**src/rtl/conv_sequencer.sv**
```systemverilog
// Sequences the 3x3 convolution engine over one image for a bank of kernels:
// weight fetch into the kernel bus, pixel streaming, then a bounded wait for the engine.
module conv_sequencer #(
    parameter  int NUM_KERNELS = 8,
    parameter  int K_WIDTH     = 12,
    parameter  int K_SIZE      = 9,
    parameter  int PIX_WIDTH   = 8,
    parameter  int IM_DIM      = 28,
    parameter  int TIMEOUT     = 1024,
    localparam int NPIX        = IM_DIM * IM_DIM,
    localparam int KIDX_W      = (NUM_KERNELS > 1) ? $clog2(NUM_KERNELS) : 1,
    localparam int WADDR_W     = $clog2(NUM_KERNELS * K_SIZE),
    localparam int PADDR_W     = $clog2(NPIX)
) (
    input  logic                        clk_i,
    input  logic                        rst_ni,
    input  logic                        start_i,
    output logic                        busy_o,
    output logic                        done_o,
    output logic                        err_o,
    output logic [KIDX_W-1:0]           kidx_o,
    output logic                        w_rd_o,
    output logic [WADDR_W-1:0]          w_addr_o,
    input  logic [K_WIDTH-1:0]          w_data_i,
    output logic                        img_rd_o,
    output logic [PADDR_W-1:0]          img_addr_o,
    input  logic [PIX_WIDTH-1:0]        img_data_i,
    output logic [K_SIZE*K_WIDTH-1:0]   k_val_o,
    output logic [PIX_WIDTH-1:0]        pixel_o,
    output logic                        pix_data_valid_o,
    input  logic                        conv_finished_i
);

    // state    | meaning
    // ---------+-----------------------------------------------------------
    // S_IDLE   | waiting for start_i
    // S_LOAD_K | issuing K_SIZE weight reads for kernel r_kidx
    // S_STREAM | issuing NPIX image reads, one per cycle
    // S_DRAIN  | waiting for the engine's finish (or pending flag), bounded
    // S_NEXT   | one cycle: advance to the next kernel or finish the run
    // S_DONE   | one cycle: done_o pulse

    localparam int CNT_MAX0 = (K_SIZE > NPIX) ? K_SIZE : NPIX;
    localparam int CNT_MAX  = (CNT_MAX0 > TIMEOUT) ? CNT_MAX0 : TIMEOUT;
    localparam int CNT_W    = $clog2(CNT_MAX);
    localparam int WSEL_W   = (K_SIZE > 1) ? $clog2(K_SIZE) : 1;

    typedef enum logic [2:0] {
        S_IDLE,
        S_LOAD_K,
        S_STREAM,
        S_DRAIN,
        S_NEXT,
        S_DONE
    } state_t;

    state_t                       r_state;
    logic [CNT_W-1:0]             r_cnt;
    logic [KIDX_W-1:0]            r_kidx;
    logic [WADDR_W-1:0]           r_w_addr;
    logic [PADDR_W-1:0]           r_img_addr;
    logic                         r_w_rd;
    logic                         r_img_rd;
    logic                         r_busy;
    logic                         r_done;
    logic                         r_err;
    logic                         r_pend;

    logic                         r_w_rd_d;
    logic [WSEL_W-1:0]            r_wsel_d;
    logic [K_SIZE*K_WIDTH-1:0]    r_k_val;
    logic                         r_pix_vld;

    logic [WSEL_W-1:0]            w_wsel;

    // r_cnt counts down through LOAD_K, so the weight slot is its complement.
    assign w_wsel = WSEL_W'(K_SIZE - 1) - WSEL_W'(r_cnt);

    always_ff @(posedge clk_i or negedge rst_ni) begin
        if (!rst_ni) begin
            r_state    <= S_IDLE;
            r_cnt      <= '0;
            r_kidx     <= '0;
            r_w_addr   <= '0;
            r_img_addr <= '0;
            r_w_rd     <= 1'b0;
            r_img_rd   <= 1'b0;
            r_busy     <= 1'b0;
            r_done     <= 1'b0;
            r_err      <= 1'b0;
            r_pend     <= 1'b0;
        end else begin
            r_done <= 1'b0;
            unique case (r_state)
                S_IDLE: begin
                    if (start_i) begin
                        r_err    <= 1'b0;
                        r_kidx   <= '0;
                        r_w_addr <= '0;
                        r_cnt    <= CNT_W'(K_SIZE - 1);
                        r_w_rd   <= 1'b1;
                        r_busy   <= 1'b1;
                        r_state  <= S_LOAD_K;
                    end
                end
                S_LOAD_K: begin
                    if (r_cnt == '0) begin
                        r_w_rd     <= 1'b0;
                        r_img_rd   <= 1'b1;
                        r_img_addr <= '0;
                        r_cnt      <= CNT_W'(NPIX - 1);
                        r_state    <= S_STREAM;
                    end else begin
                        r_cnt    <= r_cnt - CNT_W'(1);
                        r_w_addr <= r_w_addr + WADDR_W'(1);
                    end
                end
                S_STREAM: begin
                    if (conv_finished_i) begin
                        r_pend <= 1'b1;
                    end
                    if (r_cnt == '0) begin
                        r_img_rd <= 1'b0;
                        r_cnt    <= CNT_W'(TIMEOUT - 1);
                        r_state  <= S_DRAIN;
                    end else begin
                        r_cnt      <= r_cnt - CNT_W'(1);
                        r_img_addr <= r_img_addr + PADDR_W'(1);
                    end
                end
                S_DRAIN: begin
                    // A finish on the last allowed cycle still wins over the timeout.
                    if (conv_finished_i || r_pend) begin
                        r_state <= S_NEXT;
                    end else if (r_cnt == '0) begin
                        r_err   <= 1'b1;
                        r_done  <= 1'b1;
                        r_busy  <= 1'b0;
                        r_state <= S_DONE;
                    end else begin
                        r_cnt <= r_cnt - CNT_W'(1);
                    end
                end
                S_NEXT: begin
                    r_pend <= 1'b0;
                    if (r_kidx == KIDX_W'(NUM_KERNELS - 1)) begin
                        r_done  <= 1'b1;
                        r_busy  <= 1'b0;
                        r_state <= S_DONE;
                    end else begin
                        r_kidx   <= r_kidx + KIDX_W'(1);
                        r_w_addr <= r_w_addr + WADDR_W'(1);
                        r_cnt    <= CNT_W'(K_SIZE - 1);
                        r_w_rd   <= 1'b1;
                        r_state  <= S_LOAD_K;
                    end
                end
                S_DONE: begin
                    r_state <= S_IDLE;
                end
                default: begin
                    r_state <= S_IDLE;
                end
            endcase
        end
    end

    // Read data returns one cycle after the request, so the slot travels with it.
    always_ff @(posedge clk_i or negedge rst_ni) begin
        if (!rst_ni) begin
            r_w_rd_d  <= 1'b0;
            r_wsel_d  <= '0;
            r_k_val   <= '0;
            r_pix_vld <= 1'b0;
        end else begin
            r_w_rd_d  <= r_w_rd;
            r_wsel_d  <= w_wsel;
            r_pix_vld <= r_img_rd;
            if (r_w_rd_d) begin
                r_k_val[K_WIDTH*r_wsel_d +: K_WIDTH] <= w_data_i;
            end
        end
    end

    assign busy_o           = r_busy;
    assign done_o           = r_done;
    assign err_o            = r_err;
    assign kidx_o           = r_kidx;
    assign w_rd_o           = r_w_rd;
    assign w_addr_o         = r_w_addr;
    assign img_rd_o         = r_img_rd;
    assign img_addr_o       = r_img_addr;
    assign k_val_o          = r_k_val;
    assign pixel_o          = img_data_i;
    assign pix_data_valid_o = r_pix_vld;

endmodule

```
**config.mk**
```make
export PLATFORM = ihp-sg13g2
export DESIGN_NAME = conv_sequencer
export DESIGN_NICKNAME = d
export VERILOG_FILES = /design/src/rtl/conv_sequencer.sv
export SDC_FILE = /design/constraint.sdc
export NUM_CORES = 1
export LEC_CHECK = 0
export ABC_AREA = 1
export ABC_CLOCK_PERIOD_IN_PS = 2400
export BUFFER_PORTS_ARGS = -buffer_cell sg13g2_buf_1
export CORE_MARGIN = 35
export CORE_UTILIZATION = 59
export DETAILED_ROUTE_END_ITERATION = 8
export GPL_ROUTABILITY_DRIVEN = 0
export HOLD_SLACK_MARGIN = 0.05
export PLACE_DENSITY = 0.9
export SKIP_LAST_GASP = 1
export SLEW_MARGIN = 5
export SYNTH_ARGS = -nofsm -noshare
export SYNTH_HDL_FRONTEND = slang
export SYNTH_SLANG_ARGS = --single-unit
export TNS_END_PERCENT = 30
```
**constraint.sdc**
```tcl
create_clock -name clk_i -period 2.4 [get_ports clk_i]
set_clock_uncertainty 0.05 [all_clocks]
set_input_delay 0.48 -clock clk_i [delete_from_list [all_inputs] [get_ports clk_i]]
set_output_delay 0.48 -clock clk_i [all_outputs]
set_load 0.05 [all_outputs]
```
==> results of run 1 <==
==> sequential cells by signal, indices dropped and copies added, names as in the netlist <==
register          flops
r_wsel_d              4
img_addr_o           10
img_rd_o              1
busy_o                1
k_val_o             108
r_pend                1
r_w_rd_d              1
w_addr_o              7
err_o                 1
r_cnt                10
done_o                1
w_rd_o                1
r_state               3
kidx_o                3
pix_data_valid_o      1
==> worst register-to-register path: stages, from the launching register on <==
cell,delay (ns)
dfrbpq_1,0.22
nor2_2,0.11
nand4_1,0.24
nor3_2,0.21
nand4_1,0.20
nand2_2,0.09
nand3_1,0.36
buf_1,0.21
nand2_2,0.05
nand2_2,0.04
==> cells in the mapped netlist <==
library cell,n,area [µm²]
a21o_1,1,12.7
a21oi_1,24,218
a22oi_1,12,130
and2_1,5,45.4
buf_1,21,152
buf_2,11,99.8
buf_4,6,87.1
buf_8,5,118
dfrbpq_1,153,7500
inv_1,68,370
inv_2,5,36.3
inv_4,1,10.9
mux2_1,14,254
nand2_1,185,1340
nand2_2,25,272
nand2b_1,8,72.6
nand3_1,21,191
nand4_1,13,142
nor2_1,48,348
nor2_2,5,54.4
nor2b_1,8,72.6
nor3_1,6,54.4
nor3_2,2,32.7
nor4_1,1,10.9
nor4_2,1,21.8
o21ai_1,123,1120
or2_1,1,9.07
xnor2_1,7,102
xor2_1,5,72.6
==> metal layers <==
metal	wire length [µm]	part of all wire
Metal2	15800	0.50
Metal3	13500	0.43
Metal4	2180	0.069
Metal5	71	0.0023
==> final cells by class <==
cell class                      instances  area [µm²]  share of cell area
Multi-Input combinational cell        515        4570               0.293
Timing Repair Buffer                  214        1560               0.100
Clock buffer                           49        1500              0.0965
Clock inverter                          7        38.1             0.00244
Sequential cell                       153        7500               0.481
Inverter                               74         417              0.0268
==> cell families after synthesis <==
kind of cell | count (synthesis) | synth area share
xor+xnor | 12 | 0.0135
simple gates | 329 | 0.206
buf+inv | 117 | 0.0676
compound gates | 160 | 0.114
mux | 14 | 0.0196
flops | 153 | 0.579
==> stage by stage <==
stage,hold WS (ns),total power (W),std cells,area (µm²)
4_1_cts,0.171,0.0121,1012,15600
3_5_place_dp,0.175,0.00919,956,14000
6_report,0.170,0.0121,1012,15600
3_3_place_gp,0.160,0.00905,956,14000
2_1_floorplan,0.189,0.00812,785,12900
5_1_grt,0.183,0.0127,1012,15600
==> worst paths after layout <==
| check | from | endpoint |
|---|---|---|
| setup / recovery | r_cnt[0]$_DFFE_PN0P_ | img_addr_o[2]$_DFFE_PN0P_ |
| hold / removal | img_rd_o$_DFFE_PN0P_ | pix_data_valid_o$_DFF_PN0_ |
| setup reg to reg | r_cnt[0]$_DFFE_PN0P_ | img_addr_o[2]$_DFFE_PN0P_ |
| hold reg to reg | img_rd_o$_DFFE_PN0P_ | pix_data_valid_o$_DFF_PN0_ |
| max in group asynchronous | rst_ni | k_val_o[47]$_DFFE_PN0P_ |
| min in group asynchronous | rst_ni | r_cnt[1]$_DFFE_PN0P_ |
==> report_power, final <==
part           switching, W  internal, W
Combinational       0.00322     0.000971
Clock              0.000876      0.00198
Sequential         0.000355      0.00472
Total               0.00445      0.00767
==> out/metrics.csv, run 1 <==
metric,value,unit
GRT Util Overall,0.0861,
"CTS clk-pin slew, worst paths",0.03,ns
fraction of final layout cells sized beyond drive strength 1,0.0909,
mean post-synth cell area,16.5,µm²
arrival time reported for the critical path endpoint,2.09,ns
maximum clock insertion buffer count,3,
Core Rows,38,
total length of routed wires,31500,µm
"critical path, cell by cell","nor2_2, nand4_1, nor3_2, nand4_1, nand2_2, nand3_1, buf_1, nand2_2, nand2_2",
area grow syn2layout,20.4,%
violated checks,max-fanout violations,
quantity of I/O buffers inserted on ports,149,
peak-usage layer in the global routing report,Metal2,
peak supply drop,14000,µV
fraction of Metal2 tracks used by global routing,0.213,
Yosys Warn Count,1,
final count of pins violating max slew,0,
Global Route Metal3 Usage,0.132,
number of tap cells added at floorplan,0,
Final Setup Violations,0,
number of sinks on the clock net,153,
slowest cell on the critical path,nand3_1,
post-detailed-route DRC marker count,0,
Setup Slack @ Placement,0.603,ns
Initial Utilization,0.610,
final critical-path share of the clock period,0.787,
slew at the pin with the worst max-slew slack,0.416,ns
family of cells with the greatest summed delay on the critical path,simple AND/OR/NAND/NOR gates,
leakage power summed over all cells,474,nW
Most common cell on crit path,nand2_2,
core occupancy in the finished layout,0.734,
standard cell core area,0.0212,mm²
worst setup margin,0.512,ns
initial antenna violation count,0,
postcts setup bufs,0,
number of inserted filler cells in the final layout,854,
cells on worst reg2reg path,9,
Post-Route Setup TNS,0,ns
total global routing overflow,0,
syn_nets,809,
diode insertion count for antenna repair,0,
wire length of the first global-routing pass,46800,µm
Hold Crit Class,register to register,
most common library cell in the layout ignoring fill and taps,buf_1,
count of different cell masters after synthesis,29,
Hold Path Depth,0,
maximum clock rate,530,MHz
internal reg-to-reg setup slack,0.51,ns
"flops & latches, synth",153,
critical path class,register to register,
critical path depth,9,
worst-path fanout max,7,
latest clock arrival within the worst-skew pair,0.36,ns
clock tree root driver cell,buf_8,
Post-DRT Antenna Nets,0,
power density cells,778,mW/mm²
setup repair after global routing missed its margin,false,
Metal4 GRT Util,0.00869,
Post-CTS Resized,0,
CTS buffer count,49,
CTS H-tree lvls,5,
count of buffer and inverter cells on the critical path,1,
final-stage net count,1031,
most used cells in the layout excluding fill and tap cells,"210 x buf_1, 185 x nand2_1, 153 x dfrbpq_1, 123 x o21ai_1, 75 x inv_1",
Final Hold Violating Endpoints,0,
Critical Path End Type,register,
number of global-route vias before repair,6220,
Die ar.,0.0476,mm²
netlist area before placement,0.0129,mm²
max-slew headroom at the worst pin,0.834,
max-fanout violation count,1,
sum of net half-perimeters after detailed placement,23900,µm
drt via density,6.35,
Post-Synthesis Cells,785,
TritonCTS clock tree,done,
height of the die,218,µm
Die X-Extent,218,µm
routed len/inst,31.1,µm
data required time at the worst endpoint,2.60,ns
post-synthesis sequential area ratio,0.579,
critical path's largest stage delay,0.35,ns
Post-CTS Hold Buffers,0,
outcome,finished with violations,
type of origin of the critical path,register,
detailed router's first-iteration violation count,375,
maxcap violations,0,
Final min period,1.89,ns
via count,6422,
pin count of the biggest net entering global routing,17,
Top Ports,166,
number of iterations in the first detailed-routing pass,7,
Note: power is estimated with default switching activity, not from simulation.
==> run 2: changes to the inputs <==
--- a/config.mk
+++ b/config.mk
@@ -6,14 +6,14 @@
 export NUM_CORES = 1
 export LEC_CHECK = 0
 export ABC_AREA = 1
-export ABC_CLOCK_PERIOD_IN_PS = 2400
+export ABC_CLOCK_PERIOD_IN_PS = 1600
 export BUFFER_PORTS_ARGS = -buffer_cell sg13g2_buf_1
 export CORE_MARGIN = 35
-export CORE_UTILIZATION = 59
+export CORE_UTILIZATION = 50
 export DETAILED_ROUTE_END_ITERATION = 8
 export GPL_ROUTABILITY_DRIVEN = 0
 export HOLD_SLACK_MARGIN = 0.05
-export PLACE_DENSITY = 0.9
+export PLACE_DENSITY = 0.82
 export SKIP_LAST_GASP = 1
 export SLEW_MARGIN = 5
 export SYNTH_ARGS = -nofsm -noshare
==> constraint.sdc (replaced) <==
create_clock -name clk_i -period 1.6 [get_ports clk_i]
set_clock_uncertainty 0.05 [all_clocks]
set_input_delay 0.32 -clock clk_i [delete_from_list [all_inputs] [get_ports clk_i]]
set_output_delay 0.32 -clock clk_i [all_outputs]
set_load 0.05 [all_outputs]
==> out/metrics.csv, run 2 (same netlist as run 1, synthesis figures left out) <==
metric,value,unit,change
max-fanout violation count,1,,unchanged
number of tap cells added at floorplan,0,,unchanged
Top Ports,166,,unchanged
total length of routed wires,31500,µm,about the same
routed len/inst,29.9,µm,was 31.1 µm
critical path depth,9,,unchanged
GRT Util Overall,0.0761,,was 0.0861
CTS H-tree lvls,5,,unchanged
worst-path fanout max,8,,was 7
sum of net half-perimeters after detailed placement,24400,µm,was 23900 µm
pin count of the biggest net entering global routing,17,,unchanged
CTS buffer count,49,,unchanged
maximum clock rate,644,MHz,was 530 MHz
"critical path, cell by cell","inv_2, nand2_2, a21oi_1, nor2_2, inv_1, buf_1, buf_1, a22oi_1, o21ai_1",,"was nor2_2, nand4_1, nor3_2, nand4_1, nand2_2, nand3_1, buf_1, nand2_2, nand2_2"
slowest cell on the critical path,dfrbpq_1,,was nand3_1
peak supply drop,15300,µV,was 14000 µV
wire length of the first global-routing pass,46500,µm,was 46800 µm
slew at the pin with the worst max-slew slack,0.314,ns,was 0.416 ns
Post-DRT Antenna Nets,0,,unchanged
cells on worst reg2reg path,9,,unchanged
Initial Utilization,0.519,,was 0.610
"CTS clk-pin slew, worst paths",0.03,ns,about the same
Core Rows,41,,was 38
total global routing overflow,0,,unchanged
drt via density,6.16,,was 6.35
data required time at the worst endpoint,1.78,ns,was 2.60 ns
number of global-route vias before repair,6304,,was 6220
"Power, Total",0.0185,W,was 0.0121 W
setup repair after global routing missed its margin,true,,was false
quantity of I/O buffers inserted on ports,149,,unchanged
type of origin of the critical path,register,,unchanged
via count,6493,,was 6422
number of sinks on the clock net,153,,unchanged
core occupancy in the finished layout,0.642,,was 0.734
Final min period,1.55,ns,was 1.89 ns
Die X-Extent,231,µm,was 218 µm
critical path's largest stage delay,0.22,ns,was 0.35 ns
initial antenna violation count,0,,unchanged
standard cell core area,0.0249,mm²,was 0.0212 mm²
maximum clock insertion buffer count,3,,unchanged
height of the die,231,µm,was 218 µm
Critical Path End Type,register,,unchanged
Final Hold Violating Endpoints,0,,unchanged
post-detailed-route DRC marker count,0,,unchanged
latest clock arrival within the worst-skew pair,0.37,ns,was 0.36 ns
power density cells,1160,mW/mm²,was 778 mW/mm²
outcome,finished with violations,,unchanged
count of buffer and inverter cells on the critical path,4,,was 1
fraction of final layout cells sized beyond drive strength 1,0.112,,was 0.0909
Hold Path Depth,3,,was 0
most used cells in the layout excluding fill and tap cells,"239 x buf_1, 178 x nand2_1, 153 x dfrbpq_1, 123 x o21ai_1, 73 x inv_1",,"was 210 x buf_1, 185 x nand2_1, 153 x dfrbpq_1, 123 x o21ai_1, 75 x inv_1"
violated checks,max-fanout violations,,unchanged
maxcap violations,0,,unchanged
Final Setup Violations,0,,unchanged
detailed router's first-iteration violation count,317,,was 375
area grow syn2layout,23.5,%,was 20.4%
Most common cell on crit path,buf_1,,was nand2_2
final critical-path share of the clock period,0.970,,was 0.787
critical path class,register to register,,unchanged
max-slew headroom at the worst pin,0.875,,was 0.834
final count of pins violating max slew,0,,unchanged
family of cells with the greatest summed delay on the critical path,buffers and inverters,,was simple AND/OR/NAND/NOR gates
arrival time reported for the critical path endpoint,1.73,ns,was 2.09 ns
Hold Crit Class,input port to register,,was register to register
Die ar.,0.0533,mm²,was 0.0476 mm²
number of iterations in the first detailed-routing pass,5,,was 7
diode insertion count for antenna repair,0,,unchanged
most common library cell in the layout ignoring fill and taps,buf_1,,unchanged
max FFs per register,108,,unchanged
clock tree root driver cell,buf_8,,unchanged
leakage power summed over all cells,676,nW,was 474 nW
TritonCTS clock tree,done,,unchanged
final-stage net count,1073,,was 1031
## run 2: cell types whose count changed in the layout (fill, tap and decap cells not counted), sizes merged
cell	delta
buf	+42
## run 2: final timing paths
kind                                       start                         end  slack, ns
min                              conv_finished_i          r_pend$_DFFE_PN0P_       0.09
max                        r_wsel_d[0]$_DFF_PN0_     k_val_o[91]$_DFFE_PN0P_       0.05
min reg2reg                 img_rd_o$_DFFE_PN0P_  pix_data_valid_o$_DFF_PN0_       0.17
max reg2reg                r_wsel_d[0]$_DFF_PN0_     k_val_o[91]$_DFFE_PN0P_       0.05
min in group asynchronous                 rst_ni     k_val_o[53]$_DFFE_PN0P_       0.22
max in group asynchronous                 rst_ni     k_val_o[47]$_DFFE_PN0P_       0.78
## run 2: power breakdown
group / internal, W / total [W] / switching (W)
clock: 0.00297 / 0.00430 / 0.00132
combinational: 0.00167 / 0.00659 / 0.00493
sequential: 0.00708 / 0.00760 / 0.000522
total: 0.0117 / 0.0185 / 0.00677
## run 2: final cells by class
cell class | count | area [µm²]
clock buffer | 49 | 1500
clock inverter | 7 | 38.1
fill | 1172 | 8930
inverter | 74 | 421
multi-input combinational | 515 | 4620
sequential | 153 | 7500
timing repair buffer | 256 | 1910
## run 2: metrics by stage
stage / area (µm²) / cells / setup TNS (ns) / hold WS, ns / setup WS [ns]
floorplan: 12900 / 785 / 0 / 0.189 / 0.0535
detailed placement: 14300 / 983 / 0 / 0.164 / 0.0385
finish: 16000 / 1054 / 0 / 0.0929 / 0.0481
global placement: 14300 / 983 / 0 / 0.166 / 0.0874
global route: 16000 / 1054 / -1.09 / 0.0819 / -0.0689
CTS: 15800 / 1039 / 0 / 0.0735 / 0.00642
## run 2: timing repair
action	in CTS	in global routing
setup buffers	0	15
hold buffers	0	0
hold endpoints to repair	0	0
setup endpoints to repair	0	89
resized for setup	0	19
## run 2: per-layer routing
layer | routed length [µm] | global-route usage | up-vias
Metal5 | 0 | 0 | -
Metal4 | 1460 | 0.000158 | 0
Metal3 | 14300 | 0.126 | 259
Metal2 | 15700 | 0.184 | 3034
Metal1 | - | - | 3200
## run 2: worst register-to-register path, stage by stage (launching register included)
cell,delay [ns]
dfrbpq_1,0.22
inv_2,0.05
nand2_2,0.09
a21oi_1,0.14
nor2_2,0.08
inv_1,0.07
buf_1,0.19
buf_1,0.19
a22oi_1,0.18
o21ai_1,0.16
